<file path="src/rtl/arbitro_memoria_datos.sv">
// Two-port arbiter/sequencer in front of the single-port data memory.
// Port 0 is the CPU MEM stage, port 1 the loader/DMA path; one transaction every three cycles.
module arbitro_memoria_datos #(
    parameter int ANCHO_DIR      = 32,
    parameter int ANCHO_DATO     = 32,
    parameter int PRIORIDAD_FIJA = 0
) (
    input  logic                  clk,
    input  logic                  reset,
    input  logic                  req0,
    input  logic                  escribir0,
    input  logic [ANCHO_DIR-1:0]  direccion0,
    input  logic [ANCHO_DATO-1:0] dato_escribir0,
    output logic                  ack0,
    output logic [ANCHO_DATO-1:0] dato_leer0,
    input  logic                  req1,
    input  logic                  escribir1,
    input  logic [ANCHO_DIR-1:0]  direccion1,
    input  logic [ANCHO_DATO-1:0] dato_escribir1,
    output logic                  ack1,
    output logic [ANCHO_DATO-1:0] dato_leer1,
    output logic                  mem_escribir,
    output logic                  mem_leer,
    output logic [ANCHO_DIR-1:0]  mem_direccion,
    output logic [ANCHO_DATO-1:0] mem_dato_escribir,
    input  logic [ANCHO_DATO-1:0] mem_dato_leer,
    output logic                  ocupado,
    output logic [15:0]           contador_tx
);

    typedef enum logic [2:0] {
        INACTIVO,
        SERVIR0,
        SERVIR1,
        RESP0,
        RESP1
    } estado_t;

    estado_t               estado;
    logic                  ultimo;       // port served last: 1 after reset so port 0 wins the first tie
    logic                  op_escribir;
    logic [ANCHO_DIR-1:0]  op_dir;
    logic [ANCHO_DATO-1:0] op_dato;
    logic                  conceder0;
    logic                  sirviendo;

    assign conceder0 = req0 && (!req1 || (PRIORIDAD_FIJA != 0) || ultimo);
    assign sirviendo = (estado == SERVIR0) || (estado == SERVIR1);
    assign ocupado   = (estado != INACTIVO);

    // NOTE: every output of this block must be given a default before the branches,
    // otherwise a missing path holds its old value and synthesis infers a latch.
    always_comb begin
        mem_escribir      = 1'b0;
        mem_leer          = 1'b0;
        mem_direccion     = '0;
        mem_dato_escribir = '0;
        if (sirviendo) begin
            mem_direccion = op_dir;
            if (op_escribir) begin
                mem_escribir      = 1'b1;
                mem_dato_escribir = op_dato;
            end else begin
                mem_leer = 1'b1;
            end
        end
    end

    // NOTE: state registers use non-blocking assignments so every register samples
    // the pre-edge values; blocking here would create order-dependent simulation.
    always_ff @(posedge clk or posedge reset) begin
        if (reset) begin
            estado      <= INACTIVO;
            ultimo      <= 1'b1;
            op_escribir <= 1'b0;
            op_dir      <= '0;
            op_dato     <= '0;
            ack0        <= 1'b0;
            ack1        <= 1'b0;
            dato_leer0  <= '0;
            dato_leer1  <= '0;
            contador_tx <= '0;
        end else begin
            case (estado)
                INACTIVO: begin
                    if (conceder0) begin
                        estado      <= SERVIR0;
                        op_escribir <= escribir0;
                        op_dir      <= direccion0;
                        op_dato     <= dato_escribir0;
                    end else if (req1) begin
                        estado      <= SERVIR1;
                        op_escribir <= escribir1;
                        op_dir      <= direccion1;
                        op_dato     <= dato_escribir1;
                    end
                end
                SERVIR0: begin
                    estado      <= RESP0;
                    ack0        <= 1'b1;
                    ultimo      <= 1'b0;
                    contador_tx <= contador_tx + 16'd1;
                    if (!op_escribir) begin
                        dato_leer0 <= mem_dato_leer;
                    end
                end
                SERVIR1: begin
                    estado      <= RESP1;
                    ack1        <= 1'b1;
                    ultimo      <= 1'b1;
                    contador_tx <= contador_tx + 16'd1;
                    if (!op_escribir) begin
                        dato_leer1 <= mem_dato_leer;
                    end
                end
                RESP0: begin
                    ack0   <= 1'b0;
                    estado <= INACTIVO;
                end
                RESP1: begin
                    ack1   <= 1'b0;
                    estado <= INACTIVO;
                end
                default: estado <= INACTIVO;
            endcase
        end
    end

endmodule

</file>
<file path="config.mk">
export PLATFORM = ihp-sg13g2
export DESIGN_NAME = arbitro_memoria_datos
export DESIGN_NICKNAME = d
export VERILOG_FILES = /design/src/rtl/arbitro_memoria_datos.sv
export SDC_FILE = /design/constraint.sdc
export NUM_CORES = 1
export LEC_CHECK = 0
export BUFFER_PORTS_ARGS = -buffer_cell sg13g2_buf_2
export CAP_MARGIN = 20
export CORE_MARGIN = 20
export CORE_UTILIZATION = 30
export CTS_BUF_LIST = sg13g2_buf_8
export DETAILED_ROUTE_END_ITERATION = 8
export GPL_ROUTABILITY_DRIVEN = 0
export GPL_TIMING_DRIVEN = 1
export PLACE_DENSITY = 0.51
export SYNTH_ARGS = -nofsm -noshare
export SYNTH_HDL_FRONTEND = slang
export SYNTH_SLANG_ARGS = --single-unit
export TNS_END_PERCENT = 100
</file>
<file path="constraint.sdc">
create_clock -name clk -period 6.55 [get_ports clk]
set_input_delay 0.655 -clock clk [delete_from_list [all_inputs] [get_ports clk]]
set_output_delay 0.655 -clock clk [all_outputs]
set_load 0.01 [all_outputs]
</file>
==> results of run 1 <==
==> how the worst max path moves through the flow <==
stage | startpoint | endpoint | slack [ns] | cells past startpoint
2_1_floorplan | reset | ack0$_DFFE_PP0P_ | 3.11 | 1
3_3_place_gp | req0 | op_dir[1]$_DFFE_PP0P_ | 4.04 | 10
3_5_place_dp | req0 | op_dir[3]$_DFFE_PP0P_ | 3.96 | 10
4_1_cts | estado[0]$_DFFE_PP0P_ | mem_direccion[19] | 3.70 | 8
5_1_grt | estado[0]$_DFFE_PP0P_ | mem_direccion[15] | 3.54 | 8
6_report | estado[0]$_DFFE_PP0P_ | mem_direccion[15] | 3.82 | 8
==> metal layers <==
layer | vias up | share of wire [%]
Metal1 | 2699 | -
Metal2 | 2340 | 44
Metal3 | 13 | 56
Metal4 | 0 | 0.11
Metal5 | - | 0
==> stage by stage <==
step | area [um2] | std cells
floorplan | 12700 | 515
global placement | 15600 | 860
detailed placement | 15600 | 860
CTS | 16800 | 918
global route | 16800 | 918
finish | 16800 | 918
==> final cells by class <==
class / instances / area share, %
clock inverter: 9 / 0.292
sequential: 151 / 44.1
clock buffer: 49 / 6.89
timing repair buffer: 379 / 19.8
multi-input combinational: 323 / 28.7
inverter: 7 / 0.227
==> logic make-up (layout without fill, tap and decap cells) <==
family,after synthesis,count (layout),share of synthesized area [%]
flops,151,151,58.2
compound gates,9,9,0.642
xor+xnor,17,17,1.94
buf+inv,41,444,4.00
simple gates,103,103,7.51
mux,194,194,27.7
==> cell usage in the layout, fill, tap and decap left out <==
cell type,synthesis,layout
xor2_1,4,4
nor3_1,2,2
nand3_1,5,5
and2_1,67,67
nor2b_1,1,1
nand3b_1,1,1
nand4_1,3,3
and3_1,1,1
a21oi_1,3,3
nor2_1,4,4
xnor2_1,13,13
nand2b_1,3,3
dfrbpq_1,151,151
buf_2,9,314
buf_1,12,65
nand2_1,12,12
buf_8,9,49
inv_1,7,16
mux2_1,194,194
and4_1,2,2
o21ai_1,6,6
nor4_2,2,2
==> worst max-delay path, delay by kind of cell (launching register included) <==
| family | cells | cell delay [ns] |
|---|---|---|
| flops | 1 | 0.29 |
| simple gates | 2 | 0.42 |
| buf+inv | 5 | 0.81 |
| xor+xnor | 1 | 0.26 |
==> power by group <==
part	switching, mW	total (mW)	internal (mW)
clock	0.295	0.847	0.551
sequential	0.163	2.02	1.86
combinational	0.579	1.31	0.734
total	1.04	4.18	3.14
==> flip-flops by register name, summed over array words and instances (netlist names) <==
signal / flops
ack0: 1
ack1: 1
contador_tx: 16
dato_leer0: 32
dato_leer1: 32
estado: 3
op_dato: 32
op_dir: 32
op_escribir: 1
ultimo: 1
==> impl_results.md, run 1 <==
- Top cells by count, synth: mux2_1, dfrbpq_1, and2_1, xnor2_1
- R2R Setup Slk: 4.53 ns
- Area of the mapped netlist: 0.0127 mm2
- CP Capture Type: output pin
- CTS max path bufs: 3
- Vias in the first global route: 5,881
- FILL cells: 2,499
- Yosys reg bits: 151
- Share of post-route cells with drive strength above 1: 39.8%
- CTS clk-pin slew, worst paths: 0.03 ns
- Final wirelength: 32.2 mm
- DRT iter0 DRCs: 109
- Relative slew slack: 84.3%
- Top Ports: 315
- Start point of the worst hold path: contador_tx[15]$_DFFE_PP0P_
- Yosys warns: 1
- Via count: 5,052
- Post-CTS Hold Buffers: 0
- Max-fanout violation count: 1
- DP Worst Slack: 3.96 ns
- CP required: 5.89 ns
- HP Class: reg2reg
- FF-to-FF path depth: 8
- Metal2 Wirelength: 14.1 mm
- CP most frequent cell: buf_1
- CTS tree: built
- WL Metal4: 35 um
- Crit Path Class: reg2out
- Largest stage delay, worst path: 0.31 ns
- DRC Markers: 0
- Syn Area/Cell: 24.7 um2
- Finish-stage setup viols: 0
- Tap Count: 0
- Chip Width: 246 um
- Fmax: 367 MHz
- ANT nets after route: 0
- Global route hottest layer: Metal3
- CP Max Fanout: 8
- Most common cell in the synthesized netlist: mux2_1
- Leakage: 1650 nW
- Post-CTS sizing: 0
- Initial antenna violation count: 0
- Clock Latency Late Sink: 0.30 ns
- Sequential share of the synthesized area: 58.2%
- Overall power: 4.18 mW
- Die area: 0.0604 mm2
- Wire length of the first global-routing pass: 46.6 mm
- Vias per std cell: 5.50
- Metal3 usage: 13.9%
- Final min period: 2.73 ns
- Setup tns final: 0 ns
- Status: complete, but fails checks
- Reg-to-Reg End: op_dir[3]$_DFFE_PP0P_
- Main flop type after synthesis: dfrbpq_1
- R2R Path Start: ultimo$_DFFE_PP1P_
- CTS root buffer: buf_8
- Clock skew: 0.00475 ns
- Total area of sequential cells: 0.00740 mm2
- Setup Buffers After CTS: 0
- Worst-Margin Slew: 0.393 ns
- Antenna cells: 0
- Multi-input gate area: 0.00480 mm2
- CTS Buf Count: 49
- Clk sinks: 151
- CP cell instances: xnor2_1, nor2_1, buf_1, buf_1, buf_1, buf_1, and2_1, buf_2
- P per Cell Area: 249 mW/mm2
- Dominant cell type by area after synthesis: dfrbpq_1
- Initial Utilization: 30.9%
- Post-Synthesis Cells: 515
- Post-Syn Nets: 681
- Slew Limit Fails: 0
- Hold Fails Final Rpt: 0
- Worst path arrival time: 2.07 ns
- Share of Yosys cell area claimed by the top area cell type: 58.2%
- Syn-to-layout area delta: 31.9%
- Final setup margin: 3.82 ns
- Violated checks: max-fanout violations
- Worst vdd ir: 2.35 mV
- Fin util: 40.7%
- Min Hold Slack: 0.282 ns
- Distinct cell type count after synthesis: 24
- Hold path depth: 1
- Slowest-stage cell, CP: nor2_1
- Routed WL per cell: 35.1 um
- GR Overflow Total: 0
- Global routing usage on Metal4: 0%
- Max-Cap Viols: 0
- Hold EP: contador_tx[15]$_DFFE_PP0P_
- IO Port Bufs: 314
- DP HPWL: 26.3 mm
- Metal2 Use GR: 13.7%
- WL Metal3: 18.1 mm
- Top cells by area, synth: dfrbpq_1, mux2_1, and2_1
- CP Launch Type: flip-flop
- Fin nets: 1,077
- Tcrit/Tclk final: 41.6%
- Total Routing Usage GR: 6.95%
- Row count: 53
- Largest net degree at the start of global routing: 17
- Core area: 0.0412 mm2
- DR pass1 iterations: 4
- H-tree levels: 5
- RSZ-0062 raised after global routing: false
- Die height: 246 um
No activity file was read; power rests on OpenSTA's default activity.
==> inputs of run 2 (changes only) <==
Settings changed: PLACE_DENSITY 0.51 to 0.53.
Clock period 6.55 ns to 2.2 ns, I/O delays scaled along.
==> impl_results.md, run 2 (synthesis results as in run 1) <==
- DP HPWL: 26.4 mm
- DRT iter0 DRCs: 143
- Largest net degree at the start of global routing: 17
- Violated checks: max-fanout violations
- Final min period: 1.80 ns
- CTS root buffer: buf_8
- RSZ-0062 raised after global routing: false
- Internal Power: 9.39 mW
- Clock skew: 0.00400 ns
- Relative slew slack: 86.4%
- Leakage: 1640 nW
- Setup Buffers After CTS: 0
- CP required: 1.98 ns
- CP cell instances: xnor2_1, nor2_1, buf_1, buf_1, buf_1, and2_1, buf_2
- Most frequent cells in the layout: buf_2, mux2_1, dfrbpq_1
- Wire length of the first global-routing pass: 46.9 mm
- CP delay by family, top: buffers and inverters
- Finish-stage setup viols: 0
- WP buf/inv: 4
- Status: complete, but fails checks
- CTS max path bufs: 3
- Crit Path Class: reg2out
- IO Port Bufs: 314
- H-tree levels: 5
- Post-CTS Hold Buffers: 0
- Max-Cap Viols: 0
- Clock power frac: 20.0%
- Post-CTS sizing: 0
- CP Launch Type: flip-flop
- Worst vdd ir: 6.44 mV
- Clk sinks: 151
- Tcrit/Tclk final: 82.0%
- Sw frac: 24.7%
- Setup tns final: 0 ns
- Routed WL per cell: 34.7 um
- Sequential share of power: 48.4%
- CP Max Fanout: 8
- Tap Count: 0
- Slew Limit Fails: 0
- Via count: 5,101
- Total Routing Usage GR: 7.01%
- Final wirelength: 32.2 mm
- Slowest-stage cell, CP: dfrbpq_1
- Vias in the first global route: 5,842
- DRC Markers: 0
- Vias per std cell: 5.50
- Chip Width: 246 um
- Comb pwr share: 31.6%
- Share of post-route cells with drive strength above 1: 40.6%
- Overall power: 12.5 mW
- Core area: 0.0412 mm2
- Fmax: 554 MHz
- Most common cell after layout, fill and taps aside: buf_2
- Initial antenna violation count: 0
- Fin area: 0.0168 mm2
- DR pass1 iterations: 4
- Worst-Margin Slew: 0.340 ns
- CTS tree: built
- Worst path arrival time: 1.58 ns
- Row count: 53
- Die area: 0.0604 mm2
- Largest stage delay, worst path: 0.24 ns
- CTS Buf Count: 49
- Syn-to-layout area delta: 32.6%
- Hold Fails Final Rpt: 0
- Top Ports: 315
- Antenna cells: 0
- P per Cell Area: 740 mW/mm2
- Placed Area: 0.0156 mm2
- HP Class: in2reg
- Max-fanout violation count: 1
- CP Capture Type: output pin
- Fin nets: 1,086
- ANT nets after route: 0
- Initial Utilization: 30.9%
- Clock Latency Late Sink: 0.30 ns
- CP most frequent cell: buf_1
- CTS clk-pin slew, worst paths: 0.03 ns
- Die height: 246 um
- GR Overflow Total: 0
- Net Switching: 3.08 mW
-- run 2: changes by cell type in the layout (fill, tap and decap cells not counted), sizes merged --
cell / before / now
buf: 428 / 437
-- run 2: final cells by class --
| type | count | area, um2 |
|---|---|---|
| inverter | 7 | 39.9 |
| sequential | 151 | 7400 |
| timing repair buffer | 388 | 3400 |
| clock inverter | 9 | 49.0 |
| multi-input combinational | 323 | 4800 |
| clock buffer | 49 | 1160 |
| fill | 2517 | 24300 |
-- run 2: power by group through the flow --
| stage | registers (mW) | logic (mW) | clock network (mW) |
|---|---|---|---|
| after global placement | 6.09 | 3.98 | 0 |
| final | 6.03 | 3.94 | 2.50 |
| after global routing | 6.16 | 4.28 | 2.67 |
| after detailed placement | 6.08 | 3.99 | 0 |
| after floorplan | 6.03 | 2.45 | 0 |
| after CTS | 6.06 | 4.00 | 2.54 |
-- run 2: layer usage --
| metal | wire (um) | vias to the layer above | global-route usage [%] |
|---|---|---|---|
| Metal1 | - | 2725 | - |
| Metal5 | 0 | - | 0 |
| Metal4 | 148 | 0 | 0 |
| Metal2 | 14900 | 2354 | 14.9 |
| Metal3 | 17100 | 22 | 13.3 |
-- run 2: final timing paths --
path	cells past startpoint	start	end	slack (ns)
setup / recovery	7	estado[0]$_DFFE_PP0P_	mem_direccion[19]	0.40
hold / removal	2	mem_dato_leer[16]	dato_leer0[16]$_DFFE_PP0P_	0.12
setup reg to reg	8	estado[2]$_DFFE_PP0P_	op_dir[12]$_DFFE_PP0P_	0.72
hold reg to reg	1	contador_tx[15]$_DFFE_PP0P_	contador_tx[15]$_DFFE_PP0P_	0.28
max in group asynchronous	5	reset	op_dato[2]$_DFFE_PP0P_	1.32
min in group asynchronous	3	reset	dato_leer0[10]$_DFFE_PP0P_	0.38
-- run 2: through the flow --
stage / hold slack (ns) / std cells / setup WS (ns) / util [%]
global placement: 0.273 / 868 / 0.561 / 38.0
finish: 0.118 / 927 / 0.396 / 40.9
global route: 0.0894 / 927 / 0.138 / 40.9
detailed placement: 0.272 / 868 / 0.480 / 38.0
CTS: 0.0952 / 926 / 0.147 / 40.9
floorplan: 0.286 / 515 / 0.460 / -
